### config.mk
export PLATFORM = ihp-sg13g2
export DESIGN_NAME = prog_loader
export DESIGN_NICKNAME = d
export VERILOG_FILES = /design/src/rtl/prog_loader_pkg.sv /design/src/rtl/prog_loader_release.sv /design/src/rtl/prog_loader.sv
export SDC_FILE = /design/constraint.sdc
export NUM_CORES = 1
export LEC_CHECK = 0
export BUFFER_PORTS_ARGS = -buffer_cell sg13g2_buf_2
export CAP_MARGIN = 5
export CORE_MARGIN = 22
export CORE_UTILIZATION = 54
export CTS_BUF_LIST = sg13g2_buf_8
export CTS_CLUSTER_SIZE = 7
export DETAILED_ROUTE_END_ITERATION = 7
export PLACE_DENSITY = 0.8
export SLEW_MARGIN = 20
export SYNTH_ARGS = -nofsm -noshare
export SYNTH_HDL_FRONTEND = slang
export SYNTH_SLANG_ARGS = --single-unit
### constraint.sdc
create_clock -name clk -period 1.38 [get_ports clk]
set_input_delay 0.414 -clock clk [delete_from_list [all_inputs] [get_ports clk]]
set_output_delay 0.414 -clock clk [all_outputs]
set_load 0.01 [all_outputs]
### src/rtl/prog_loader_pkg.sv
// prog_loader shared types: FSM state enum, output bundle, width defaults.
// PROG_LOADER_CHECKSUM_EN adds the CHECK state.
package prog_loader_pkg;

    localparam int ADDR_W_DEF = 8;
    localparam int DATA_W_DEF = 8;

    typedef enum logic [2:0] {
        S_IDLE    = 3'd0,
        S_LOAD    = 3'd1,
`ifdef PROG_LOADER_CHECKSUM_EN
        S_CHECK   = 3'd2,
`endif
        S_RELEASE = 3'd3,
        S_RUN     = 3'd4,
        S_ERROR   = 3'd5
    } state_t;

    typedef struct packed {
        logic byte_ready;
        logic cpu_reset;
        logic cpu_run;
        logic busy;
        logic done;
        logic error;
    } ctrl_t;

    function automatic ctrl_t decode(state_t s);
        ctrl_t c;
        c = '0;
        case (s)
            S_IDLE: c.cpu_reset = 1'b1;
            S_LOAD: begin
                c.byte_ready = 1'b1;
                c.cpu_reset  = 1'b1;
                c.busy       = 1'b1;
            end
`ifdef PROG_LOADER_CHECKSUM_EN
            S_CHECK: begin
                c.byte_ready = 1'b1;
                c.cpu_reset  = 1'b1;
                c.busy       = 1'b1;
            end
`endif
            S_RELEASE: begin
                c.cpu_reset = 1'b1;
                c.busy      = 1'b1;
            end
            S_RUN: begin
                c.cpu_run = 1'b1;
                c.done    = 1'b1;
            end
            S_ERROR: begin
                c.cpu_reset = 1'b1;
                c.error     = 1'b1;
            end
            default: c.cpu_reset = 1'b1;
        endcase
        return c;
    endfunction

endpackage

### src/rtl/prog_loader_release.sv
// release_timer: loadable down-counter holding the CPU in reset.
// zero flags the final cycle of the release window.
module release_timer #(
    parameter int CYCLES = 4
) (
    input  logic clk,
    input  logic reset,
    input  logic load,
    input  logic en,
    output logic zero
);

    localparam int W = (CYCLES > 1) ? $clog2(CYCLES) : 1;

    logic [W-1:0] cnt;

    // Load CYCLES-1 on entry so the window spans exactly CYCLES cycles
    always_ff @(posedge clk) begin
        if (reset)
            cnt <= '0;
        else if (load)
            cnt <= W'(CYCLES - 1);
        else if (en && cnt != '0)
            cnt <= cnt - 1'b1;
    end

    assign zero = (cnt == '0);

endmodule

### src/rtl/prog_loader.sv
// prog_loader: streams program bytes into imem, then releases the CPU.
// PROG_LOADER_CHECKSUM_EN enables a trailing checksum byte check.
module prog_loader
    import prog_loader_pkg::*;
#(
    parameter int ADDR_W       = ADDR_W_DEF,
    parameter int DATA_W       = DATA_W_DEF,
    parameter int MAX_LEN      = 256,
    parameter int RESET_CYCLES = 4
) (
    input  logic              clk,
    input  logic              reset,
    input  logic              start,
    input  logic              stop,
    input  logic              byte_valid,
    input  logic [DATA_W-1:0] byte_data,
    input  logic              byte_last,
    output logic              byte_ready,
    output logic              imem_write,
    output logic [ADDR_W-1:0] imem_addr,
    output logic [DATA_W-1:0] imem_data,
    output logic              cpu_reset,
    output logic              cpu_run,
    output logic              busy,
    output logic              done,
    output logic              error,
    output logic [ADDR_W:0]   count
);

    state_t            state;
    state_t            nx;
    ctrl_t             ctrl;
    logic [ADDR_W-1:0] ptr;
    logic              acc;
    logic              tmr_zero;
    logic              restart;
`ifdef PROG_LOADER_CHECKSUM_EN
    logic [7:0]        sum;
    logic [7:0]        chk;
`endif

    assign acc = byte_valid & byte_ready;

    // start restarts from anywhere except while bytes are flowing
    assign restart = start && state != S_LOAD
`ifdef PROG_LOADER_CHECKSUM_EN
                     && state != S_CHECK
`endif
                     ;

`ifdef PROG_LOADER_CHECKSUM_EN
    assign chk = sum + 8'(byte_data);
`endif

    // Next-state selection
    always_comb begin
        nx = state;
        if (restart) begin
            nx = S_LOAD;
        end else begin
            case (state)
                S_LOAD: begin
                    if (acc && (byte_last ||
                        ptr == ADDR_W'(MAX_LEN - 1)))
`ifdef PROG_LOADER_CHECKSUM_EN
                        nx = S_CHECK;
`else
                        nx = S_RELEASE;
`endif
                end
`ifdef PROG_LOADER_CHECKSUM_EN
                S_CHECK:
                    if (acc)
                        nx = (chk == 8'h00) ? S_RELEASE : S_ERROR;
`endif
                S_RELEASE:
                    if (tmr_zero)
                        nx = S_RUN;
                S_RUN:
                    if (stop)
                        nx = S_IDLE;
                default: nx = state;
            endcase
        end
    end

    // State register with outputs registered from the next state
    always_ff @(posedge clk) begin
        if (reset) begin
            state <= S_IDLE;
            ctrl  <= decode(S_IDLE);
        end else begin
            state <= nx;
            ctrl  <= decode(nx);
        end
    end

    // Write pointer, byte count and registered imem write port
    always_ff @(posedge clk) begin
        if (reset) begin
            ptr        <= '0;
            count      <= '0;
            imem_write <= 1'b0;
            imem_addr  <= '0;
            imem_data  <= '0;
        end else begin
            imem_write <= 1'b0;
            if (restart) begin
                ptr   <= '0;
                count <= '0;
            end else if (acc && state == S_LOAD) begin
                imem_write <= 1'b1;
                imem_addr  <= ptr;
                imem_data  <= byte_data;
                ptr        <= ptr + 1'b1;
                count      <= count + 1'b1;
            end
        end
    end

`ifdef PROG_LOADER_CHECKSUM_EN
    // Running sum of data bytes, compared against the checksum byte
    always_ff @(posedge clk) begin
        if (reset || restart)
            sum <= '0;
        else if (acc && state == S_LOAD)
            sum <= chk;
    end
`endif

    release_timer #(
        .CYCLES (RESET_CYCLES)
    ) u_timer (
        .clk   (clk),
        .reset (reset),
        .load  (nx == S_RELEASE && state != S_RELEASE),
        .en    (state == S_RELEASE),
        .zero  (tmr_zero)
    );

    assign byte_ready = ctrl.byte_ready;
    assign cpu_reset  = ctrl.cpu_reset;
    assign cpu_run    = ctrl.cpu_run;
    assign busy       = ctrl.busy;
    assign done       = ctrl.done;
    assign error      = ctrl.error;

endmodule

# Yosys cells after proc, flatten, opt, wreduce, memory -nomap -nowiden
# Cells that the tools add are included.
[totals]
ff_bits = 44
wordCells = 52
inputBits = 14
out_inout_bits = 32
[op_classes]
eq_ne = 10
n_bitwise = 2
n_mux = 13
n_reduce_logical = 12
add_sub_neg = 3
[ops]
columns = ["op", "n"]
rows = [
  ["two-way mux 3 bit", 4],
  ["adder 9 x 1 -> 9 bit, second input constant", 1],
  ["== test 3 bit, second input constant", 3],
  ["one-hot mux 3 bit (3 select lines)", 1],
  ["adder 8 x 1 -> 8 bit, second input constant", 1],
  ["== test 8 bit, second input constant", 1],
  ["== test 3 x 1 -> 1 bit, second input constant", 2],
  ["== test 3 x 2 -> 1 bit, second input constant", 2],
  ["two-way mux 1 bit", 6],
  ["logical AND 1 bit", 5],
  ["two-way mux 2 bit", 2],
  ["nonzero test 2 bit", 2],
  ["OR reduction 2 bit", 2],
  ["inequality test 3 x 1 -> 1 bit, second input constant", 1],
  ["inequality test 3 x 2 -> 1 bit, second input constant", 1],
  ["zero test 2 bit", 1],
  ["AND reduction 2 bit", 1],
  ["subtractor 2 x 1 -> 2 bit, second input constant", 1],
  ["bitwise AND 1 bit", 1],
  ["logical OR 1 bit", 1],
  ["NOT 1 bit", 1],
]

# Longest topological paths before layout
# Gate-level depths: netlist of run 1.
[depth]
depth_word = 9
ltp_mapped = 7
depth_no_buf = 4

# By module
# Synthesis of run 1 repeated with hierarchy kept, for this count alone.
[unflattened]
hier_cells = 212
area_unflattened_um2 = 3688.6
[by_module_without_submodules]
columns = ["mod", "cells_each", "area_each_um2", "instances"]
rows = [
  ["prog_loader", 201, 3514.5, 1],
  ["release_timer", 11, 174.2, 1],
]

# Worst setup path after synthesis of run 1
# OpenSTA, ideal clock, no wires.
[synth_path]
kind = "input port to flip-flop"
from = "input port byte_valid"
to = "register state[1]"
n_path_buf = 2
setup_time_ps = 118
arrival_ps = 1070
required_time_ps = 1262
cell_stages = 6
setup_slack_ps = 192
path_cell_list = "nand3b_1 buf_4 or2_1 buf_2 o21ai_1 nor2b_2"
[synth_between]
elab_chain_len = 5
[synth_lines]
columns = ["element", "line_no", "text"]
rows = [
  ["from (decl)", "prog_loader.sv:15", "input logic byte_valid,"],
  ["bitwise AND 1 bit", "prog_loader.sv:42", "assign acc = byte_valid & byte_ready;"],
  ["logical AND 1 bit", "prog_loader.sv:63", "if (acc && (byte_last ||"],
  ["two-way mux 3 bit", "prog_loader.sv:63", ""],
  ["one-hot mux 3 bit (3 select lines)", "prog_loader.sv:61", "case (state)"],
  ["two-way mux 3 bit", "prog_loader.sv:58", "if (restart) begin"],
  ["to (signal assigned)", "prog_loader.sv:93", "state <= nx;"],
  ["to (decl)", "prog_loader.sv:30", "state_t state;"],
]
# No other way between the ends.
# A chain may end at the register's enable or synchronous reset.

# Worst setup path after layout of run 1
[layout_path]
from = "register state[0]"
to = "register count[8]"
[layout_between]
elab_chain_len = 3
word_cells_on_any_way = 5
cone_classes = "eq/ne (2); reduce/logical (3)"
[layout_lines]
columns = ["element", "line_no", "text"]
rows = [
  ["inequality test 3 x 1 -> 1 bit", "prog_loader.sv:45", "assign restart = start && state != S_LOAD"],
  ["logical AND 1 bit", "prog_loader.sv:45", ""],
  ["OR reduction 2 bit (no source line)", "--", ""],
  ["to (signal assigned)", "prog_loader.sv:116", "count <= count + 1'b1;"],
  ["to (decl)", "prog_loader.sv:27", "output logic [ADDR_W:0] count"],
]
# Several ways; a longest one is shown, not always the timed one.

==> results of run 1 <==
==> cell usage in the layout (no fill, tap or decap) <==
cell              n
sg13g2_a21oi_1   27
sg13g2_nor2_2    10
sg13g2_o21ai_1    8
sg13g2_dfrbpq_1  44
sg13g2_buf_1     11
sg13g2_nand4_1    3
sg13g2_or4_1      1
sg13g2_nor2b_1    3
sg13g2_or2_1      2
sg13g2_nor4_1     9
sg13g2_or3_1      2
sg13g2_a221oi_1   1
sg13g2_tiehi     44
sg13g2_nor2_1     8
sg13g2_mux2_1     1
sg13g2_xnor2_1   13
sg13g2_nand3_1    2
sg13g2_and2_1     2
sg13g2_nor2b_2    1
sg13g2_buf_8      9
sg13g2_nand3b_1   3
sg13g2_buf_4      3
sg13g2_nand2_1   37
sg13g2_nand2_2    1
sg13g2_nand2b_1   6
sg13g2_nor3_1     5
sg13g2_and4_1     3
sg13g2_xor2_1     1
sg13g2_and3_1     2
sg13g2_inv_1     17
sg13g2_buf_2     48
==> final timing paths <==
path                start            to  slack, ps
min reg2reg  imem_addr[6]  imem_addr[6]        290
max              state[0]      count[8]        180
max reg2reg      state[0]      count[8]        180
min          imem_addr[6]  imem_addr[6]        290
==> logic make-up after synthesis <==
family	count (synthesis)	synth area share, %
AO/OA/AOI/OAI	36	8.71
XOR/XNOR	14	5.33
buffers and inverters	23	4.71
flip-flops	44	56.5
multiplexers	1	0.476
other	1	0.190
AND/OR/NAND/NOR	100	24.1
==> through the flow <==
step	setup WS, ps	util (%)
finish	178	69.3
global route	97.9	69.3
CTS	184	69.3
detailed placement	56.2	65.9
global placement	93.7	65.9
floorplan	192	-
==> area by class of cell <==
cell class | count | area (sq um)
clock inverters | 4 | 21.8
fillers | 362 | 2140
clock buffers | 9 | 212
tie cells | 44 | 319
repair buffers | 62 | 559
multi-input cells | 151 | 1470
flip-flops and latches | 44 | 2160
inverters | 13 | 70.8
==> sequential cells by signal, indices dropped and copies added, names as in the netlist <==
signal	cells
busy	1
imem_addr	8
count	9
done	1
error	1
u_timer.cnt	2
ptr	8
byte_ready	1
imem_write	1
imem_data	8
state	3
cpu_reset	1
==> power by group through the flow <==
| stage | clock network, uW | logic (uW) | registers [uW] |
|---|---|---|---|
| after floorplan | 0 | 63.4 | 1760 |
| after global placement | 0 | 101 | 1760 |
| after detailed placement | 0 | 103 | 1760 |
| after CTS | 822 | 104 | 1750 |
| after global routing | 863 | 118 | 1750 |
| final | 805 | 104 | 1750 |
==> worst reg2reg max path: cells and delay by family, from the launching register on <==
kind | cells | stage delay, ps
buf+inv | 1 | 190
flops | 1 | 240
mux | 1 | 150
simple gates | 3 | 510
==> per-layer routing <==
layer | vias to the layer above | wire [um] | track usage (%)
Metal1 | 936 | - | -
Metal2 | 694 | 3920 | 16.3
Metal3 | 17 | 2520 | 8.08
Metal4 | 0 | 105 | 0
Metal5 | - | 0 | 0
==> results.txt, run 1 <==
- Detail-routed via count per cell: 5.04
- Number of well taps: 0
* Count of inserted antenna diode cells: 0
- Hold Path Stages: 2
- For the final database, setup skew stands at about 3 ps.
- Buffers inserted during clock tree synthesis total 9.
- The die is 128 um wide.
- Max Clk Rate: 0.832 GHz
- The cell count after synthesis came out at 219.
- Once detail routing completed, the nets flagged for antenna violations numbered 0.
* CTS tree: done
- The number of buffers and inverters on the critical path is 1.
- Weighted congestion at the end of routability-driven global placement: a little under 0.5
- Iteration-0 DRC Markers: 112
- In this run switching power makes up 14.8% of total power.
- YS warnings: 1
- The floorplan step defined a die boundary enclosing 0.0164 sq mm.
- Number of iterations in the first detailed-routing pass: 4
* Post-CTS Resized: 0
- Maximum level of the CTS H-tree: 3
* Seq pwr share: 65.8%
- Setup repair after global routing left no endpoint under its margin.
- The initial utilization of the core area, before any placement, comes to 54.9%.
- Total number of nets in the final design: 339
- Across the VDD grid, the largest voltage drop is 6.75 mV.
* Pins over their fanout limit: 0
- Worst EP required: 1440 ps
- Largest cells by area after synthesis: sg13g2_dfrbpq_1, sg13g2_nand2_1, sg13g2_a21oi_1
* P_leak: 0.149 uW
* Total number of placement rows: 22
* Cell type contributing the most total cell area after synthesis: sg13g2_dfrbpq_1
- Slew at the pin with the worst max-slew slack: between 200 and 300 ps
- Clock-pin slew of the registers on the worst-case setup and hold paths: ~30 ps
* Seq cells post-synth: 44
- CP max FO: 8
* Detail-routed net length per standard cell: 20.0 um
- The initial antenna violation count is 0.
- Post-CTS Setup Inserts: 0
- Setup TNS after final layout: 0 ps
- Of the available clock period, the critical path in the final layout requires 87.1%.
- The setup path with the least slack is of type reg2reg.
- Across every metal layer, demand over resource in global routing totals 5.82%.
- For this design the top-level I/O count stands at 46.
- First-pass GRT wire length: ~10 mm
* Cell count of the worst reg-to-reg path: 5
* Area growth from synthesis to layout: 26.1%
- The total count of hold-check failures in the final report is 0.
* Critical path, cell by cell: nand2b_1, buf_1, nor3_1, nand3_1, mux2_1
- Slowest library cell on the worst path: sg13g2_dfrbpq_1
- After global routing the overflow that remains totals 0.
- In this run, distinct cell masters in the synthesized netlist total 31.
* Delay contributed by the slowest stage of the critical path: 240 ps
* Net switching power figure: 392 uW
- Cells with a size suffix above 1 make up between 20% and 30% of the layout.
- CTS max path bufs: 2
- Sequential area share after synthesis: about 57%
* Most instantiated library cell after synthesis: sg13g2_dfrbpq_1
- Vias after detailed routing: 1,647
* Cell total after placement: 314
- Total non-filler cell area in the finished layout: 0.00481 sq mm
* Count of input and output buffers: 45
- Type of the tightest min-delay check: reg2reg
- Crit path launch type: flip-flop
* Clock latency reported for the late side of the worst-skew pair: 170 ps
- The design draws 2660 uW.
- The most used flip-flop cell after synthesis is sg13g2_dfrbpq_1.
- Category of cells accounting for the largest share of critical-path delay: simple AND/OR/NAND/NOR gates
- The floorplan step set the die height to 128 um.
- Power per Cell Area: 552 mW/mm^2
- Via count of the first global-routing pass: 1,710
- Mean area per synthesized cell: ~17 sq um
- Netlist area before placement: 0.00381 sq mm
- Count of final max-slew check failures: 0
* Pin count of the biggest net entering global routing: 9
* Std-Cell Core Area: 0.00695 sq mm
- In this run, post-CTS hold repair placed 0 buffers.
- The worst setup path is captured at a flip-flop.
* Run status: complete, no violations
- Setup violations remaining at the end of the flow were counted as 0.
- Sorting the synthesized cells by how often they occur yields sg13g2_dfrbpq_1, sg13g2_nand2_1, sg13g2_a21oi_1.
- For this run, design rule violations remaining after detail routing come to 0.
- Data on the critical path arrives at its endpoint at between 1000 and 1500 ps.
* Placed inst area: 0.00458 sq mm
* Levels on crit path: 5
* Max capacitance violation total: 0
- Combinational logic is responsible for 3.9% of the overall power.
* Total number of clock tree sinks: 44
- Post-route insts no fill: 327
* Fraction of synthesized cell area taken by the top area cell type: 56.5%
* Internal portion of total power: roughly 2300 uW
- After detailed routing, the total wire length is 6.55 mm.
- Cell chosen for the clock root: sg13g2_buf_8
- The worst path needs 1200 ps of the cycle, external delays included.
- Final hold slack: 294 ps
- The wire-length estimate of the detail-placed layout is approximately 5 mm.
- The clock network accounts for around 30% of the total power.
- Headroom to the max-slew limit: 88.2%
Power figures use the tool's default switching activity.
==> run 2, diff against run 1 <==
--- a/config.mk
+++ b/config.mk
@@ -5,14 +5,14 @@
 export SDC_FILE = /design/constraint.sdc
 export NUM_CORES = 1
 export LEC_CHECK = 0
-export BUFFER_PORTS_ARGS = -buffer_cell sg13g2_buf_2
 export CAP_MARGIN = 5
 export CORE_MARGIN = 22
 export CORE_UTILIZATION = 54
 export CTS_BUF_LIST = sg13g2_buf_8
 export CTS_CLUSTER_SIZE = 7
 export DETAILED_ROUTE_END_ITERATION = 7
-export PLACE_DENSITY = 0.8
+export DONT_BUFFER_PORTS = 1
+export PLACE_DENSITY = 0.73
 export SLEW_MARGIN = 20
 export SYNTH_ARGS = -nofsm -noshare
 export SYNTH_HDL_FRONTEND = slang
==> run 2 against run 1 <==
Worst hold slack better by 6.2 ps; first-iteration DRC count is 35% lower; clock skew hardly changed; critical path type unchanged; largest cell class unchanged.
==> results.txt, run 2 (synthesized netlist as in run 1, its figures left out) <==
- The number of vias per cell is 5.50 (was 5.04).
- The routed wire length is 6.23 mm (was 6.55 mm).
- Crit path launch type: flip-flop (unchanged)
- Count of final max-slew check failures: 0 (unchanged)
* CP max FO: 8 (unchanged)
* Total number of nets in the final design: 291 (was 339)
- The overall die width came to 128 um (unchanged).
* Pwr Total: 2620 uW (was 2660 uW)
- Share of post-route cells with drive strength above 1: 8.24% (was 22.0%)
- Post-CTS Resized: 0 (unchanged)
* Number of well taps: 0 (unchanged)
* Std-Cell Core Area: 0.00695 sq mm (unchanged)
* P_leak: 0.178 uW (was 0.149 uW)
- Post-CTS Setup Inserts: 0 (unchanged)
* Post-CTS Hold Buffers: 0 (unchanged)
- The worst clock skew on the final layout was 2.77 ps (was 2.99 ps).
- The maximum number of pins on one net before global-route repair was 22 (was 9).
- Congestion Overflow GR: 0 (unchanged)
- The overall via count from detail_route was 1,534 (was 1,647).
* Final hold slack: 300 ps (was 294 ps)
- The number of max-cap violations is 0 (unchanged).
- The number of top-level design ports was 46 (unchanged).
- Number of iterations in the first detailed-routing pass: 4 (unchanged)
- Type of the tightest min-delay check: in2reg (was reg2reg)
- Slew at the pin with the worst max-slew slack: 251 ps (was 297 ps)
* Iteration-0 DRC Markers: 73 (was 112)
- The Metal4 wire length is 183 um (was 105 um).
* Count of input and output buffers: 0 (was 45)
- Period Utilization, post-route: 85.9% (was 87.1%)
- Weighted congestion at the end of routability-driven global placement: 0.501 (was 0.486)
* CTS max path bufs: 2 (unchanged)
- The number of antenna diodes was 0 (unchanged).
- Pins over their fanout limit: 0 (unchanged)
* Number of hold-slack violations in the final timing report: 0 (unchanged)
- Setup TNS after final layout: 0 ps (unchanged)
* Detail-routed net length per standard cell: 22.3 um (was 20.0 um)
* Tot GR Track Use: 5.49% (was 5.82%)
- The CTS buffer count is 9 (unchanged).
* Cell chosen for the clock root: sg13g2_buf_8 (unchanged)
- Headroom to the max-slew limit: 90.0% (was 88.2%)
- Area growth from synthesis to layout: 14.2% (was 26.1%)
- The type of the worst setup path is reg2reg (unchanged).
- Clock-pin slew of the registers on the worst-case setup and hold paths: 30 ps (about the same)
- Number of flip-flops in the largest register: 9 (unchanged)
- The routed length on Metal3 is 2.55 mm (was 2.52 mm).
* Via count of the first global-routing pass: 1,525 (was 1,710)
* Metal2 Routed Length: 3.50 mm (was 3.92 mm)
- The highest ir drop seen on vdd was 9.69 mV (was 6.75 mV).
- Starting utilization of the core area: 54.9% (unchanged)
- Die outline height: 128 um (unchanged)
- Total number of clock tree sinks: 44 (unchanged)
- The area of the die came to 0.0164 sq mm (unchanged).
* Number of antenna violations at the first check in global routing: 0 (unchanged)
* Max Clk Rate: 0.843 GHz (was 0.832 GHz)
- The power per standard cell area is 602 mW/mm^2 (was 552 mW/mm^2).
- CTS tree: done (unchanged)
- The layout filler cell count was 364 (was 362).
* Antenna Violating Nets Remaining: 0 (unchanged)
- Setup repair after global routing missed its margin: false (unchanged).
- Min Clock Period, post-route: 1190 ps (was 1200 ps)
* Maximum level of the CTS H-tree: 3 (unchanged)
* Register name with the most flops: count (unchanged)
* Run status: complete, no violations (unchanged)
- The required time at the worst-slack endpoint was 1420 ps (was 1440 ps).
- Setup violators final: 0 (unchanged)
- Dpl hpwl: 4.87 mm (was 5.09 mm)
* Data arrival time of the critical path: 1220 ps (was 1260 ps)
- The number of placement rows was 22 (unchanged).
* First-pass GRT wire length: 9.71 mm (was 10.3 mm)
- The worst-skew pair later-pin latency is 170 ps (about the same).
- Most frequent cells in the layout: sg13g2_dfrbpq_1, sg13g2_tiehi, sg13g2_nand2_1 (was sg13g2_buf_2, sg13g2_dfrbpq_1, sg13g2_tiehi)
- Remaining DRCs: 0 (unchanged)
* Worst Setup End Kind: flip-flop (unchanged)
[run 2: cell count changes in the layout (fill, tap and decap cells not counted), sizes merged]
cell / before / now
buf: 71 / 23
[run 2: cell type report]
type,instances,area [sq um],area share [%]
Inverter,13,70.8,1.62
Clock buffer,9,212,4.87
Multi-Input combinational cell,151,1470,33.8
Clock inverter,4,21.8,0.500
Timing Repair Buffer,14,105,2.42
Tie cell,44,319,7.33
Sequential cell,44,2160,49.5
[run 2: final timing paths]
path	start	to	slack, ps	cells after the start
setup / recovery	state[0]	ptr[7]	190	5
hold / removal	reset	imem_addr[6]	300	1
setup reg to reg	state[0]	ptr[7]	190	5
hold reg to reg	imem_addr[5]	imem_addr[5]	320	2
[run 2: layer usage]
metal | track usage [%] | part of all wire (%) | vias to the layer above
Metal4 | 0 | 2.9 | 0
Metal3 | 8.10 | 41 | 51
Metal1 | - | - | 844
Metal5 | 0 | 0 | -
Metal2 | 14.7 | 56 | 639
[run 2: power by group]
part | total [uW] | internal, uW | switching (uW)
sequential | 1750 | 1740 | 10.5
clock | 802 | 488 | 315
combinational | 69.5 | 17.3 | 52.2
total | 2620 | 2240 | 377
[run 2: metrics by stage]
stage          util [%]  setup WS, ps  instances  instance area [sq um]
2_1_floorplan         -           192        262                   4130
3_3_place_gp       59.4          89.6        266                   4120
3_5_place_dp       59.4          64.1        266                   4120
4_1_cts            62.7           189        279                   4360
5_1_grt            62.7          78.5        279                   4360
6_report           62.7           194        279                   4360
[run 2: critical path, cell delays in order (launching register included)]
cell	delay [ps]
sg13g2_dfrbpq_1	240
sg13g2_nand2b_1	180
sg13g2_buf_1	170
sg13g2_or4_1	250
sg13g2_or3_1	140
sg13g2_a21oi_1	70
==> run 3, diff against run 2 <==
==> constraint.sdc (replaced) <==
create_clock -name clk -period 1.3 [get_ports clk]
set_input_delay 0.39 -clock clk [delete_from_list [all_inputs] [get_ports clk]]
set_output_delay 0.39 -clock clk [all_outputs]
set_load 0.01 [all_outputs]
==> run 3 against run 2 <==
Total power grew 6.7%; count of clock-buffer cells in the layout is the same; sequential power grew 6%; combinational power grew 19%; routed wire length grew 2.7%; critical path type unchanged; highest routed layer is now Metal5; worst hold slack lost 27 ps; flip-flop and latch count is the same; register-to-register slack lost 70 ps.
==> results.txt, run 3 (synthesized netlist as in run 1, its figures left out) <==
- Run status: complete, no violations (unchanged).
* Period Utilization, post-route: 90.4% (was 85.9%)
* Pwr Total: 2800 uW (was 2620 uW)
- The number of nets still failing antenna checks after routing came to 0 (unchanged).
* Power per Cell Area: 637 mW/mm^2 (was 602 mW/mm^2)
* Worst flop-to-flop path endpoint: imem_data[1] (was ptr[7])
- The worst-skew pair later-pin latency came to 170 ps (about the same).
- Metal2 Routed Length: 3.73 mm (was 3.50 mm)
- Tot GR Track Use: 5.74% (was 5.49%)
* Worst setup slack for register-to-register paths: 120 ps (was 190 ps)
* CTS max path bufs: 2 (unchanged)
- Total number of nets in the final design: 293 (was 291)
* Worst EP required: 1350 ps (was 1420 ps)
* Weighted congestion at the end of routability-driven global placement: 0.508 (was 0.501)
- Number of well taps: 0 (unchanged)
- Setup TNS after final layout: 0 ps (unchanged)
- Max Clk Rate: 0.851 GHz (was 0.843 GHz)
- Slowest library cell on the worst path: sg13g2_dfrbpq_1 (was sg13g2_or4_1)
- Post-Route Skew: 2.50 ps (was 2.77 ps)
* CTS tree: done (unchanged)
- Setup violators final: 0 (unchanged)
- Total number of clock tree sinks: 44 (unchanged)
- The overflow left after global routing came to 0 (unchanged).
- The number of placement rows came to 22 (unchanged).
* Final core area utilization: 63.2% (was 62.7%)
* Final hold slack: 273 ps (was 300 ps)
- The number of cells traversed by the worst register-to-register path is 6 (was 5).
- Worst setup startpoint: byte_ready (was state[0])
- Number of flip-flops in the largest register: 9 (unchanged)
- Width of the die: 128 um (unchanged)
- The final non-filler cell total was 281 (was 279).
- Count of inserted antenna diode cells: 0 (unchanged)
- Starting utilization of the core area: 54.9% (unchanged)
* Worst Setup End Kind: flip-flop (unchanged)
- Boundary Pins: 46 (unchanged)
- The number of setup buffers added after CTS came to 0 (unchanged).
- Worst IR drop on VDD: 4.80 mV (was 9.69 mV)
* Die outline height: 128 um (unchanged)
- The startpoint of the lowest-slack register-to-register path is byte_ready (was state[0]).
* Setup CP Type: reg2reg (unchanged)
* Cell total after placement: 268 (was 266)
- Iteration-0 DRC Markers: 72 (was 73)
- Delay contributed by the slowest stage of the critical path: 230 ps (was 250 ps)
- Maximum level of the CTS H-tree: 3 (unchanged)
- Data arrival time of the critical path: 1220 ps (about the same)
- The HPWL reported at the end of detailed placement is 4.93 mm (was 4.87 mm).
- The Metal4 wire length came to 62 um (was 183 um).
- Detail-routed via count per cell: 5.51 (was 5.50)
* Cell chosen for the clock root: sg13g2_buf_8 (unchanged)
- Post-CTS Hold Buffers: 0 (unchanged)
* Total CTS buffers: 9 (unchanged)
* Number of antenna violations at the first check in global routing: 0 (unchanged)
- Share of post-route cells with drive strength above 1: 9.25% (was 8.24%)
* Max capacitance violation total: 0 (unchanged)
- Post-CTS Resized: 0 (unchanged)
- Hold Path Stages: 1 (unchanged)
* Count of input and output buffers: 0 (unchanged)
- Std-Cell Core Area: 0.00695 sq mm (unchanged)
- The register containing the most flip-flops in the final layout is count (unchanged).
* Hold Crit Endpoint: u_timer.cnt[1] (was imem_addr[6])
- Clock-pin slew of the registers on the worst-case setup and hold paths: 30 ps (about the same)
- CP max FO: 7 (was 8)
- The routed wire length came to 6.40 mm (was 6.23 mm).
* Pins over their fanout limit: 0 (unchanged)
* Crit path launch type: flip-flop (unchanged)
- The count of unresolved DRC violations after routing is 0 (unchanged).
- The clock period minus final worst setup slack was 1180 ps (was 1190 ps).
- Critical path, cell by cell: nand3b_1, or2_1, buf_1, buf_1, nand2_1, a21oi_1 (was nand2b_1, buf_1, or4_1, or3_1, a21oi_1).
* Sum of Metal3 wire segment lengths after detailed routing: 2.60 mm (was 2.55 mm)
* Type of the tightest min-delay check: in2reg (unchanged)
- Setup repair after global routing missed its margin: false (unchanged).
- Most frequent cells in the layout: sg13g2_dfrbpq_1, sg13g2_tiehi, sg13g2_nand2_1 (unchanged)
- Slew at the pin with the worst max-slew slack: 256 ps (was 251 ps)
* Startpoint of the most critical hold path: reset (unchanged)
- The max-slew headroom at the worst pin came to 89.8% (was 90.0%).
- The overall via count from detail_route was 1,549 (was 1,534).
* Most frequent cell on the critical path: sg13g2_buf_1
- The global-route wire length before repair was 9.98 mm (was 9.71 mm).
* Die area: 0.0164 sq mm (unchanged)
* Detail-routed net length per standard cell: 22.8 um (was 22.3 um)
- P_leak: 0.178 uW (about the same)
- The total iterations of the first detailed-routing run was 4 (unchanged).
- The total count of hold-check failures in the final report is 0 (unchanged).
* Area growth from synthesis to layout: 15.0% (was 14.2%)
* Pin count of the biggest net entering global routing: 22 (unchanged)
* Count of final max-slew check failures: 0 (unchanged)
- The number of global-route vias before repair is 1,527 (was 1,525).
## run 3: cell count changes in the layout (fill, tap and decap cells not counted)
cell          before  now
sg13g2_buf_2       2    3
sg13g2_buf_4       0    2
sg13g2_buf_1      12   11
## run 3: cell type report
cell class | instances | area (sq um)
clock buffer | 9 | 212
clock inverter | 4 | 21.8
fill | 349 | 2560
inverter | 13 | 70.8
multi-input combinational | 151 | 1470
sequential | 44 | 2160
tie | 44 | 319
timing repair buffer | 16 | 136
## run 3: layer usage
metal / GRT usage [%] / part of all wire [%] / up-vias
Metal5: 0 / 0.11 / -
Metal4: 0 / 0.97 / 2
Metal3: 8.06 / 41 / 18
Metal2: 15.9 / 58 / 685
Metal1: - / - / 844
## run 3: power by group
part	switching [uW]	internal [uW]	total (uW)
clock	341	517	858
combinational	59.8	22.8	82.6
sequential	8.99	1850	1860
## run 3: worst max-delay path, delay by kind of cell (launching register included)
family          cells  cell delay [ps]
compound gates      1               80
buf+inv             2              290
flops               1              230
simple gates        3              450
## run 3: through the flow
stage                     setup slack [ps]  instance area (sq um)
after floorplan                        136                   4130
after global placement                37.2                   4150
after detailed placement             0.663                   4150
after CTS                              103                   4390
after global routing                 0.880                   4390
final                                  125                   4390
## run 3: how the worst max path moves through the flow
stage / cells after the start / end / slack, ps
floorplan: 6 / state[1] / 140
global placement: 6 / imem_addr[7] / 40
detailed placement: 6 / imem_addr[5] / 0.7
CTS: 6 / imem_addr[5] / 100
global route: 6 / imem_addr[5] / 0.9
finish: 6 / imem_data[1] / 120
